File: config.mk
export PLATFORM = ihp-sg13g2
export DESIGN_NAME = bullet_painter
export DESIGN_NICKNAME = d
export VERILOG_FILES = /design/src/rtl/bullet_painter.sv
export SDC_FILE = /design/constraint.sdc
export NUM_CORES = 1
export LEC_CHECK = 0
export BUFFER_PORTS_ARGS = -buffer_cell sg13g2_buf_4
export CAP_MARGIN = 0
export CELL_PAD_IN_SITES_DETAIL_PLACEMENT = 1
export CELL_PAD_IN_SITES_GLOBAL_PLACEMENT = 1
export CORE_ASPECT_RATIO = 1.2
export CORE_MARGIN = 25
export CORE_UTILIZATION = 50
export CTS_CLUSTER_DIAMETER = 30
export DETAILED_ROUTE_END_ITERATION = 7
export GPL_ROUTABILITY_DRIVEN = 0
export PLACE_DENSITY_LB_ADDON = 0.1
export SLEW_MARGIN = 20
export SYNTH_ARGS = -nofsm -noshare
export SYNTH_HDL_FRONTEND = slang
export SYNTH_SLANG_ARGS = --single-unit
export TNS_END_PERCENT = 30
File: constraint.sdc
create_clock -name CLOCK_50 -period 4.3 [get_ports CLOCK_50]
set_input_delay 0 -clock CLOCK_50 [delete_from_list [all_inputs] [get_ports CLOCK_50]]
set_output_delay 0 -clock CLOCK_50 [all_outputs]
set_load 0.05 [all_outputs]
File: src/rtl/bullet_painter.sv
// Single-bullet object engine: owns position, motion and lifetime,
// and streams one draw/erase pixel per clock to the paint selector.
module bullet_painter #(
    parameter int          BULLET_W     = 4,
    parameter int          BULLET_H     = 2,
    parameter logic [2:0]  BULLET_COLOR = 3'b110,
    parameter logic [2:0]  BG_COLOR     = 3'b000,
    parameter int          SPEED        = 2,
    parameter int          STEP_TICKS   = 833333,
    parameter int          X_MAX        = 319,
    parameter int          TICK_W       = 20
) (
    input  logic       CLOCK_50,
    input  logic       rst,
    input  logic       fire,
    input  logic [8:0] start_x,
    input  logic [7:0] start_y,
    input  logic       dir,
    input  logic       hit,
    output logic       active,
    output logic [8:0] bullet_x,
    output logic [7:0] bullet_y,
    output logic [8:0] VGA_X,
    output logic [7:0] VGA_Y,
    output logic [2:0] VGA_color,
    output logic       plot_enable
);

    localparam int PXW = (BULLET_W > 1) ? $clog2(BULLET_W) : 1;
    localparam int PYW = (BULLET_H > 1) ? $clog2(BULLET_H) : 1;

    localparam logic [2:0] IDLE  = 3'd0;
    localparam logic [2:0] DRAW  = 3'd1;
    localparam logic [2:0] WAIT  = 3'd2;
    localparam logic [2:0] ERASE = 3'd3;
    localparam logic [2:0] MOVE  = 3'd4;

    logic [2:0]        state;
    logic              kill;
    logic              mv_dir;
    logic [PXW-1:0]    px;
    logic [PYW-1:0]    py;
    logic [TICK_W-1:0] tick;

    logic              s1_v;
    logic [8:0]        s1_x;
    logic [7:0]        s1_y;
    logic [2:0]        s1_c;

    logic              scan;
    logic              last_px;
    logic              last_py;
    logic              last_pix;
    logic              tick_done;
    logic [9:0]        x_ext;
    logic [9:0]        x_fwd;
    logic [9:0]        x_back;
    logic              off_edge;

    always_comb begin
        scan      = (state == DRAW) || (state == ERASE);
        last_px   = (px == PXW'(BULLET_W - 1));
        last_py   = (py == PYW'(BULLET_H - 1));
        last_pix  = last_px && last_py;
        tick_done = (tick == TICK_W'(STEP_TICKS - 1));
        x_ext     = {1'b0, bullet_x};
        x_fwd     = x_ext + 10'(SPEED);
        x_back    = x_ext - 10'(SPEED);
        // Checked in 10 bits so neither direction can wrap on screen.
        if (mv_dir)
            off_edge = x_ext < 10'(SPEED);
        else
            off_edge = (x_fwd + 10'(BULLET_W - 1)) > 10'(X_MAX);
    end

    always_ff @(posedge CLOCK_50 or posedge rst) begin
        if (rst) begin
            state    <= IDLE;
            active   <= 1'b0;
            kill     <= 1'b0;
            mv_dir   <= 1'b0;
            px       <= '0;
            py       <= '0;
            tick     <= '0;
            bullet_x <= '0;
            bullet_y <= '0;
        end else begin
            if (scan) begin
                if (last_px) begin
                    px <= '0;
                    py <= last_py ? '0 : py + PYW'(1);
                end else begin
                    px <= px + PXW'(1);
                end
            end
            unique case (state)
                IDLE: begin
                    if (fire) begin
                        bullet_x <= start_x;
                        bullet_y <= start_y;
                        mv_dir   <= dir;
                        active   <= 1'b1;
                        px       <= '0;
                        py       <= '0;
                        state    <= DRAW;
                    end
                end
                DRAW: begin
                    if (hit)
                        kill <= 1'b1;
                    if (last_pix) begin
                        tick  <= '0;
                        state <= WAIT;
                    end
                end
                WAIT: begin
                    tick <= tick + TICK_W'(1);
                    if (hit)
                        kill <= 1'b1;
                    if (hit || tick_done)
                        state <= ERASE;
                end
                ERASE: begin
                    if (hit)
                        kill <= 1'b1;
                    if (last_pix) begin
                        if (kill || hit) begin
                            kill   <= 1'b0;
                            active <= 1'b0;
                            state  <= IDLE;
                        end else begin
                            state <= MOVE;
                        end
                    end
                end
                MOVE: begin
                    if (hit)
                        kill <= 1'b1;
                    if (off_edge) begin
                        kill   <= 1'b0;
                        active <= 1'b0;
                        state  <= IDLE;
                    end else begin
                        bullet_x <= mv_dir ? x_back[8:0] : x_fwd[8:0];
                        state    <= DRAW;
                    end
                end
                default: state <= IDLE;
            endcase
        end
    end

    // Two-stage pixel pipe: stage 1 forms the coordinate, stage 2 drives.
    always_ff @(posedge CLOCK_50 or posedge rst) begin
        if (rst) begin
            s1_v        <= 1'b0;
            s1_x        <= '0;
            s1_y        <= '0;
            s1_c        <= '0;
            plot_enable <= 1'b0;
            VGA_X       <= '0;
            VGA_Y       <= '0;
            VGA_color   <= '0;
        end else begin
            s1_v <= scan;
            if (scan) begin
                s1_x <= bullet_x + 9'(px);
                s1_y <= bullet_y + 8'(py);
                s1_c <= (state == DRAW) ? BULLET_COLOR : BG_COLOR;
            end
            plot_enable <= s1_v;
            if (s1_v) begin
                VGA_X     <= s1_x;
                VGA_Y     <= s1_y;
                VGA_color <= s1_c;
            end
        end
    end

endmodule
==> results.json, run 1 <==
{
  "status": "finished, violations left",
  "violations": "max-fanout violations",
  "route.metal4.wl_um": 153,
  "finalCriticalPeriod_ns": 1.54,
  "clkTransAtPathRegs_ns": 0.04,
  "n_tap_cell": 0,
  "grt_pass1_wl_mm": 24.2,
  "cts_max_path_buffers": 2,
  "cts_sinks": 84,
  "dp_cells": 497,
  "first_pass_iters": 4,
  "synth_cell_type_count": 37,
  "hold_violations": 0,
  "maxSlewViolCount": 0,
  "yosys.area.top_type": "dfrbpq_1",
  "num_antenna_cells": 0,
  "period_share_pct": 35.8,
  "cts_setup_buffers": 0,
  "cp-start-kind": "register",
  "worstPathMaxFanout": 7,
  "pin_count": 61,
  "min_path_type": "in -> reg",
  "fin_skew_ns": 0.00748,
  "power.density_nw_per_um2": 351,
  "layout_commonest_cell": "dfrbpq_1",
  "clock_latency_ns": 0.34,
  "cts-buffers-inserted": 17,
  "r2r-end": "bullet_x[3]$_DFFE_PP0P_",
  "ys.flop_type": "dfrbpq_1",
  "max_clock_freq_ghz": 0.649,
  "drv_cap": 0,
  "wl_metal3_mm": 6.47,
  "path_class": "reg -> reg",
  "dieArea_um2": 30800,
  "instances_no_fill": 547,
  "initial_core_util_pct": 52.2,
  "drtAntennaViolNets": 0,
  "portBuffers": 59,
  "crit_start": "bullet_x[4]$_DFFE_PP0P_",
  "syn_to_final_growth_pct": 19.3,
  "r2r_start": "bullet_x[4]$_DFFE_PP0P_",
  "crit_end": "bullet_x[3]$_DFFE_PP0P_",
  "setup_tns_ns": 0,
  "core-area_um2": 15100,
  "grt_max_degree": 17,
  "cp_data_required_time_ns": 4.50,
  "route.detailed.drc": 0,
  "synth_fp_nets": 458,
  "p_seq_share_pct": 51.2,
  "grt_overflow": 0,
  "setup_viol": 0,
  "drt_iter0_markers": 184,
  "ys_warn_count": 1,
  "wl_metal2_mm": 8.80,
  "htree_num_levels": 4,
  "rsz0062_at_grt": "false",
  "pwr-share-clk_pct": 15.2,
  "whs_path_depth": 3,
  "endpoint_kind": "register",
  "die_y_um": 187,
  "peakVddDrop_mv": 6.02,
  "synth.avg_cell_area_um2": 18.0,
  "first_global_vias": 3576,
  "final_cell_mix": "dfrbpq_1 (84), buf_4 (60), o21ai_1 (39), nand2_1 (39), nor2_1 (36)",
  "dp.final_hpwl_mm": 11.7,
  "routed_wl_mm": 15.4,
  "rrSetupSlack_ns": 2.76,
  "p_sw_share_pct": 31.7,
  "p_comb_share_pct": 33.6,
  "antenna_found_initial": 0,
  "cts_tree": "built",
  "rows": 35,
  "power.switching_mw": 1.04,
  "dieWidth_um": 164,
  "p_int_mw": 2.24,
  "wl_per_cell_um": 28.2,
  "drive_gt1_share_pct": 16.1,
  "synth.area.top_cells": "dfrbpq_1 (52%), mux2_1 (7.4%), o21ai_1 (4.5%), xnor2_1 (3.9%), nand2_1 (3.6%)",
  "drv_fanout": 1,
  "netlist_instances": 436,
  "groute.usage.overall_pct": 6.92,
  "vias_per_cell": 6.24,
  "fin_util_pct": 62.3,
  "synth_seq_cells": 84,
  "slew_headroom_pct": 81.2,
  "arrival_ns": 1.74,
  "vias": 3411,
  "ys_seq_area_share_pct": 52.4,
  "reg2reg_depth": 7,
  "p_total_mw": 3.29,
  "cts_root_buffer": "buf_4",
  "syn_area_um2": 7860,
  "p_leak_nw": 370,
  "yosys.area.top_type_share_pct": 52.4,
  "layout.nets": 559,
  "worstMarginPinSlew_ns": 0.470
}
[layer usage]
layer	vias up	share of wire [%]	global-route usage, %
Metal5	-	0	0
Metal4	0	0.99	0
Metal3	40	42	10.5
Metal2	1601	57	17.9
Metal1	1770	-	-
[power by group through the flow]
stage / Clock (mW) / Combinational [mW] / Sequential (mW)
finish: 0.499 / 1.10 / 1.68
global route: 0.541 / 1.20 / 1.72
CTS: 0.509 / 1.12 / 1.69
detailed placement: 0 / 1.10 / 1.70
global placement: 0 / 1.07 / 1.68
floorplan: 0 / 0.608 / 1.86
[state kept, by name, indices dropped and copies added (netlist names), 2 cells and up]
| signal | count |
|---|---|
| tick | 20 |
| px | 2 |
| VGA_X | 9 |
| state | 3 |
| bullet_x | 9 |
| VGA_Y | 8 |
| s1_x | 9 |
| s1_y | 8 |
| bullet_y | 8 |
[what timing repair did]
item                      4_1_cts  5_1_grt
hold endpoints to repair       25        0
resized for setup               0        0
hold buffers                   21        0
[worst min-delay path by stage]
| stage | slack [ns] | endpoint | from |
|---|---|---|---|
| 2_1_floorplan | 0.12 | state[2]$_DFFE_PP0P_ | hit |
| 3_3_place_gp | 0.20 | bullet_y[5]$_DFFE_PP0P_ | start_y[5] |
| 3_5_place_dp | 0.20 | bullet_y[7]$_DFFE_PP0P_ | start_y[7] |
| 4_1_cts | 0.22 | bullet_y[7]$_DFFE_PP0P_ | start_y[7] |
| 5_1_grt | 0.22 | mv_dir$_DFFE_PP0P_ | dir |
| 6_report | 0.24 | bullet_y[2]$_DFFE_PP0P_ | start_y[2] |
[kinds of logic (layout without fill, tap and decap cells)]
| group | after synthesis | after routing | share of synthesized area [%] |
|---|---|---|---|
| muxes | 32 | 32 | 7.39 |
| other | 1 | 1 | 0.0923 |
| buffers and inverters | 49 | 160 | 6.19 |
| DFF | 84 | 84 | 52.4 |
| xor gates and xnor gates | 31 | 31 | 5.73 |
| AOI/OAI and AO/OA | 82 | 82 | 10.1 |
| and+or+nand+nor | 157 | 157 | 18.2 |
[synth_stat cells, drive strengths merged (4+ instances only)]
cell and instances:
or2 4, dfrbpq 84, nor2 38, xnor2 21
nor3 6, buf 31, a21o 5, o21ai 39
nor4 6, nand2 39, mux2 32, and4 5
nor2b 8, a21oi 26, and2 4, xor2 10
and3 4, or3 7, inv 18, nand3 21
nand4 9, a22oi 11, nand2b 5
[through the flow]
step / setup WS, ns / hold slack, ns / instance area, um2
floorplan: 2.64 / 0.124 / 7860
detailed placement: 2.80 / 0.197 / 8570
global placement: 2.89 / 0.197 / 8570
global route: 2.60 / 0.224 / 9370
finish: 2.76 / 0.243 / 9370
CTS: 2.78 / 0.223 / 9370
[worst max-delay path, stage by stage, from the launching register on]
cell and delay [ns]:
dfrbpq_1 0.25, buf_1 0.17, nor2_1 0.11, and3_1 0.12, a221oi_1 0.36, buf_1 0.23, o21ai_1 0.08, a22oi_1 0.09
[area by class of cell]
| class | instances | area [um2] |
|---|---|---|
| Fill cell | 926 | 5680 |
| Sequential cell | 84 | 4120 |
| Multi-Input combinational cell | 302 | 3250 |
| Timing Repair Buffer | 113 | 1440 |
| Clock buffer | 17 | 392 |
| Inverter | 18 | 103 |
| Clock inverter | 12 | 65.3 |
| Tie cell | 1 | 7.26 |
No activity file was read; power rests on OpenSTA's default activity.
==> run 2: changes to the inputs <==
Settings changed: CORE_UTILIZATION 50 to 47.
Clock period 4.3 ns to 1.5 ns, I/O delays scaled along.
==> run 2 against run 1 <==
The flow still finishes with violations (max-fanout violations). Register-to-register slack lost 2.6 ns. Wire length shrank 2.3%. Clock power grew to 4.7 times the previous value. Hold slack lost 0.24 ns. Maximum frequency rose by 19%. Final cell count grew 0.37%. Worst setup slack worse by 2.6 ns. Highest routed layer is now Metal5. Design area grew 4.2%. Combinational power rose to 2.9 times the previous value. First-iteration DRC count increased by 23%. Via count shrank 1.5%.
==> results.json, run 2 (synthesis gave the netlist of run 1 again) <==
{
  "status": "finished, violations left",
  "violations": "max-fanout violations",
  "dp.final_hpwl_mm": 11.6,
  "period_share_pct": 86.6,
  "fin_skew_ns": 0.00438,
  "layout.nets": 561,
  "multi_input_area_um2": 3250,
  "p_sw_share_pct": 29.8,
  "reg2reg_depth": 5,
  "antenna_found_initial": 0,
  "drtAntennaViolNets": 0,
  "whs_path_depth": 4,
  "grt_overflow": 0,
  "path_class": "reg -> reg",
  "finalCriticalPeriod_ns": 1.30,
  "route.detailed.drc": 0,
  "num_antenna_cells": 0,
  "fin_util_pct": 59.4,
  "wl_metal2_mm": 9.00,
  "cts_max_path_buffers": 2,
  "hold_violations": 0,
  "whs_endpoint": "bullet_x[5]$_DFFE_PP0P_",
  "power.switching_mw": 3.08,
  "cts_root_buffer": "buf_8",
  "max_clock_freq_ghz": 0.770,
  "rrSetupSlack_ns": 0.20,
  "cp-start-kind": "register",
  "slew_headroom_pct": 87.4,
  "power.density_nw_per_um2": 1060,
  "rsz0062_at_grt": "false",
  "largest_register": "tick",
  "portBuffers": 59,
  "p_leak_nw": 440,
  "min_path_type": "in -> reg",
  "p_int_mw": 7.25,
  "p_comb_share_pct": 30.8,
  "arrival_ns": 1.48,
  "cts_hold_buf": 19,
  "pwr-share-clk_pct": 22.7,
  "setup_viol": 0,
  "clock_latency_ns": 0.30,
  "clkTransAtPathRegs_ns": 0.03,
  "instances_no_fill": 549,
  "cts_tree": "built",
  "route.metal4.wl_um": 113,
  "cts_resized": 0,
  "dp_cells": 501,
  "core-area_um2": 16400,
  "cts_setup_buffers": 0,
  "maxSlewViolCount": 0,
  "vias_per_cell": 6.12,
  "layout_commonest_cell": "dfrbpq_1",
  "p_total_mw": 10.3,
  "hp-start": "start_x[5]",
  "n_tap_cell": 0,
  "groute.usage.overall_pct": 6.53,
  "worstPathMaxFanout": 8,
  "drv_cap": 0,
  "endpoint_kind": "register",
  "dieWidth_um": 168,
  "first_global_vias": 3541,
  "p_seq_share_pct": 46.5,
  "syn_to_final_growth_pct": 24.2,
  "rows": 37,
  "cts-buffers-inserted": 17,
  "final_cell_mix": "dfrbpq_1 (84), buf_4 (59), o21ai_1 (39), nand2_1 (39), nor2_1 (36)",
  "htree_num_levels": 4,
  "die_y_um": 192,
  "fill_cells": 1030,
  "largest_register_ffs": 20,
  "seqCellArea_um2": 4120,
  "r2r-end": "tick[19]$_DFFE_PP0P_",
  "initial_core_util_pct": 47.8,
  "postPlaceCellArea_um2": 8640,
  "worstMarginPinSlew_ns": 0.315,
  "r2r_start": "state[1]$_DFFE_PP0P_",
  "setup_tns_ns": 0,
  "grt_max_degree": 17,
  "wl_per_cell_um": 27.4,
  "drv_fanout": 1,
  "pin_count": 61,
  "peakVddDrop_mv": 9.25,
  "routed_wl_mm": 15.1,
  "grt_pass1_wl_mm": 23.8,
  "first_pass_iters": 4,
  "cts_sinks": 84,
  "cp_data_required_time_ns": 1.68,
  "drt_iter0_markers": 226,
  "drive_gt1_share_pct": 16.8,
  "fin_area_um2": 9760,
  "wl_metal3_mm": 5.95,
  "dieArea_um2": 32200,
  "vias": 3360
}
## run 2: layer usage
| metal | vias up | GRT usage, % | part of all wire (%) |
|---|---|---|---|
| Metal4 | 2 | 0 | 0.75 |
| Metal2 | 1539 | 17.8 | 60 |
| Metal1 | 1787 | - | - |
| Metal5 | - | 0 | 0.027 |
| Metal3 | 32 | 9.34 | 39 |
## run 2: worst max-delay path by stage
stage / cells past startpoint / from / endpoint
floorplan: 6 / bullet_x[1]$_DFFE_PP0P_ / bullet_x[7]$_DFFE_PP0P_
global placement: 5 / px[1]$_DFF_PP0_ / tick[19]$_DFFE_PP0P_
detailed placement: 5 / state[1]$_DFFE_PP0P_ / tick[19]$_DFFE_PP0P_
CTS: 5 / state[1]$_DFFE_PP0P_ / tick[19]$_DFFE_PP0P_
global route: 6 / state[1]$_DFFE_PP0P_ / tick[16]$_DFFE_PP0P_
finish: 5 / state[1]$_DFFE_PP0P_ / tick[19]$_DFFE_PP0P_
## run 2: final cells by class
| cell class | count | share of cell area [%] |
|---|---|---|
| timing repair buffer | 115 | 15.1 |
| clock buffer | 17 | 7.68 |
| inverter | 18 | 1.08 |
| tie | 1 | 0.0743 |
| clock inverter | 12 | 0.669 |
| multi-input combinational | 302 | 33.3 |
| sequential | 84 | 42.1 |
## run 2: critical path, stage by stage, from the launching register on
cell      delay [ns]
dfrbpq_1        0.26
nand3b_1        0.21
nor2_2          0.16
o21ai_1         0.18
nor4_2          0.18
mux2_1          0.19
## run 2: per-stage QoR
| stage | setup WS [ns] | hold slack [ns] |
|---|---|---|
| final | 0.201 | 0.00356 |
| after global routing | 0.0651 | 0.0137 |
| after CTS | 0.210 | 0.00545 |
| after detailed placement | 0.208 | 0.198 |
| after global placement | 0.281 | 0.196 |
| after floorplan | 0.250 | 0.124 |
## run 2: power groups by stage
| stage | clock network (mW) | logic (mW) | registers (mW) |
|---|---|---|---|
| 2_1_floorplan | 0 | 1.74 | 5.33 |
| 3_3_place_gp | 0 | 3.10 | 4.80 |
| 3_5_place_dp | 0 | 3.17 | 4.85 |
| 4_1_cts | 2.39 | 3.23 | 4.82 |
| 5_1_grt | 2.47 | 3.44 | 4.91 |
| 6_report | 2.34 | 3.17 | 4.80 |
==> run 3: changes to the inputs <==
Settings changed: PLACE_DENSITY_LB_ADDON 0.1 to 0.12.
==> run 3 against run 2 <==
Final cell count grew 1.6%. Global-route usage about the same. Worst setup slack got worse by 0.056 ns. The run still ends with max-fanout violations unresolved. Clock power barely moved. Via count hardly changed. Critical endpoint unchanged. Maximum frequency fell by 4.2%. Wire length up 0.87%. Design area up 0.61%. Hold slack improved by 0.039 ns. Critical path depth unchanged.
==> results.json, run 3 (synthesis gave the netlist of run 1 again) <==
{
  "grt_pass1_wl_mm": 24.0,
  "period_share_pct": 90.3,
  "wl_per_cell_um": 27.2,
  "dieArea_um2": 32200,
  "layout.nets": 570,
  "postPlaceCellArea_um2": 8680,
  "drtAntennaViolNets": 0,
  "pin_count": 61,
  "endpoint_kind": "register",
  "largest_register_ffs": 20,
  "wl_metal2_mm": 8.76,
  "wl_metal3_mm": 6.08,
  "power.density_nw_per_um2": 1050,
  "crit_family": "simple AND/OR/NAND/NOR gates",
  "dieWidth_um": 168,
  "cts_root_buffer": "buf_8",
  "htree_num_levels": 4,
  "path_buf_inv": 0,
  "cts-buffers-inserted": 17,
  "n_tap_cell": 0,
  "maxSlewViolCount": 0,
  "fin_area_um2": 9820,
  "cts_max_path_buffers": 2,
  "core-area_um2": 16400,
  "syn_to_final_growth_pct": 25.0,
  "crit_chain": "nand3b_1 > nor2_2 > o21ai_1 > nor4_2 > mux2_1",
  "fin_skew_ns": 0.00882,
  "violations": "max-fanout violations",
  "drt_iter0_markers": 192,
  "cts_setup_buffers": 0,
  "worstMarginPinSlew_ns": 0.330,
  "num_antenna_cells": 0,
  "worstPathMaxFanout": 7,
  "route.metal4.wl_um": 359,
  "hold_violations": 0,
  "min_path_type": "in -> reg",
  "antenna_found_initial": 0,
  "slew_headroom_pct": 86.8,
  "layout_commonest_cell": "dfrbpq_1",
  "fill_cells": 1021,
  "setup_viol": 0,
  "path_class": "reg -> reg",
  "grt_overflow": 0,
  "max_clock_freq_ghz": 0.738,
  "peakVddDrop_mv": 12.5,
  "cts_tree": "built",
  "cp_data_required_time_ns": 1.68,
  "slowest_delay_ns": 0.26,
  "setup_tns_ns": 0,
  "p_leak_nw": 439,
  "clkTransAtPathRegs_ns": 0.03,
  "cts_sinks": 84,
  "first_global_vias": 3537,
  "rows": 37,
  "cp-start-kind": "register",
  "portBuffers": 59,
  "initial_core_util_pct": 47.8,
  "drv_cap": 0,
  "cpMaxStageDelayCell": "dfrbpq_1",
  "drv_fanout": 1,
  "dp.final_hpwl_mm": 11.6,
  "finalCriticalPeriod_ns": 1.36,
  "routed_wl_mm": 15.2,
  "rsz0062_at_grt": "false",
  "largest_register": "tick",
  "first_pass_iters": 4,
  "clock_latency_ns": 0.30,
  "die_y_um": 192,
  "final_cell_mix": "dfrbpq_1 (84), buf_4 (59), buf_1 (42)",
  "vias_per_cell": 6.02,
  "route.detailed.drc": 0,
  "grt_max_degree": 17,
  "arrival_ns": 1.53,
  "status": "finished, violations left",
  "drive_gt1_share_pct": 16.5,
  "vias": 3357,
  "groute.usage.overall_pct": 6.58
}
run 3: repair_timing:
action	CTS	global route
hold buffers	20	0
gates resized for setup	0	0
setup endpoints to repair	0	0
hold endpoints to repair	24	0
run 3: power by group:
part           internal, mW  switching (mW)  total, mW
logic                  1.38            1.85       3.23
clock network          1.62           0.738       2.36
registers              4.26           0.502       4.76
total                  7.26            3.08       10.3
run 3: stage by stage:
stage	cells	worst slack, ns	util [%]	power [mW]	hold WS, ns
final	558	0.145	59.7	10.3	0.0422
after global routing	558	0.0300	59.7	10.9	0.0594
after CTS	558	0.163	59.7	10.5	0.0371
after detailed placement	509	0.189	52.8	8.03	0.196
after global placement	509	0.221	52.8	7.94	0.196
after floorplan	436	0.250	-	7.08	0.124
run 3: path summary, 6_finish.rpt:
check | startpoint | to | slack (ns) | cells past startpoint
hold reg to reg | s1_x[4]$_DFFE_PP0P_ | s1_x[4]$_DFFE_PP0P_ | 0.28 | 2
setup reg to reg | state[1]$_DFFE_PP0P_ | tick[19]$_DFFE_PP0P_ | 0.14 | 5
max in group asynchronous | rst | state[2]$_DFFE_PP0P_ | 0.65 | 5
setup / recovery | state[1]$_DFFE_PP0P_ | tick[19]$_DFFE_PP0P_ | 0.14 | 5
hold / removal | fire | state[0]$_DFFE_PP0P_ | 0.04 | 4
min in group asynchronous | rst | tick[15]$_DFFE_PP0P_ | 0.34 | 3
run 3: cell type report:
class / instances / area [um2] / area share, %
Sequential cell: 84 / 4120 / 41.9
Multi-Input combinational cell: 302 / 3250 / 33.1
Timing Repair Buffer: 124 / 1530 / 15.6
Clock buffer: 17 / 749 / 7.63
Inverter: 18 / 105 / 1.07
Clock inverter: 12 / 65.3 / 0.665
Tie cell: 1 / 7.26 / 0.0739
run 3: metal layers:
layer	share of wire [%]	GRT usage [%]	vias to the layer above
Metal1	-	-	1799
Metal2	58	17.9	1508
Metal3	40	9.31	50
Metal4	2.4	0.197	0
Metal5	0	0	-
run 3: tightest hold or removal path, delay by kind of cell:
kind,cells,cell delay (ns)
buf+inv,1,0.06
compound gates,2,0.15
simple gates,1,0.08
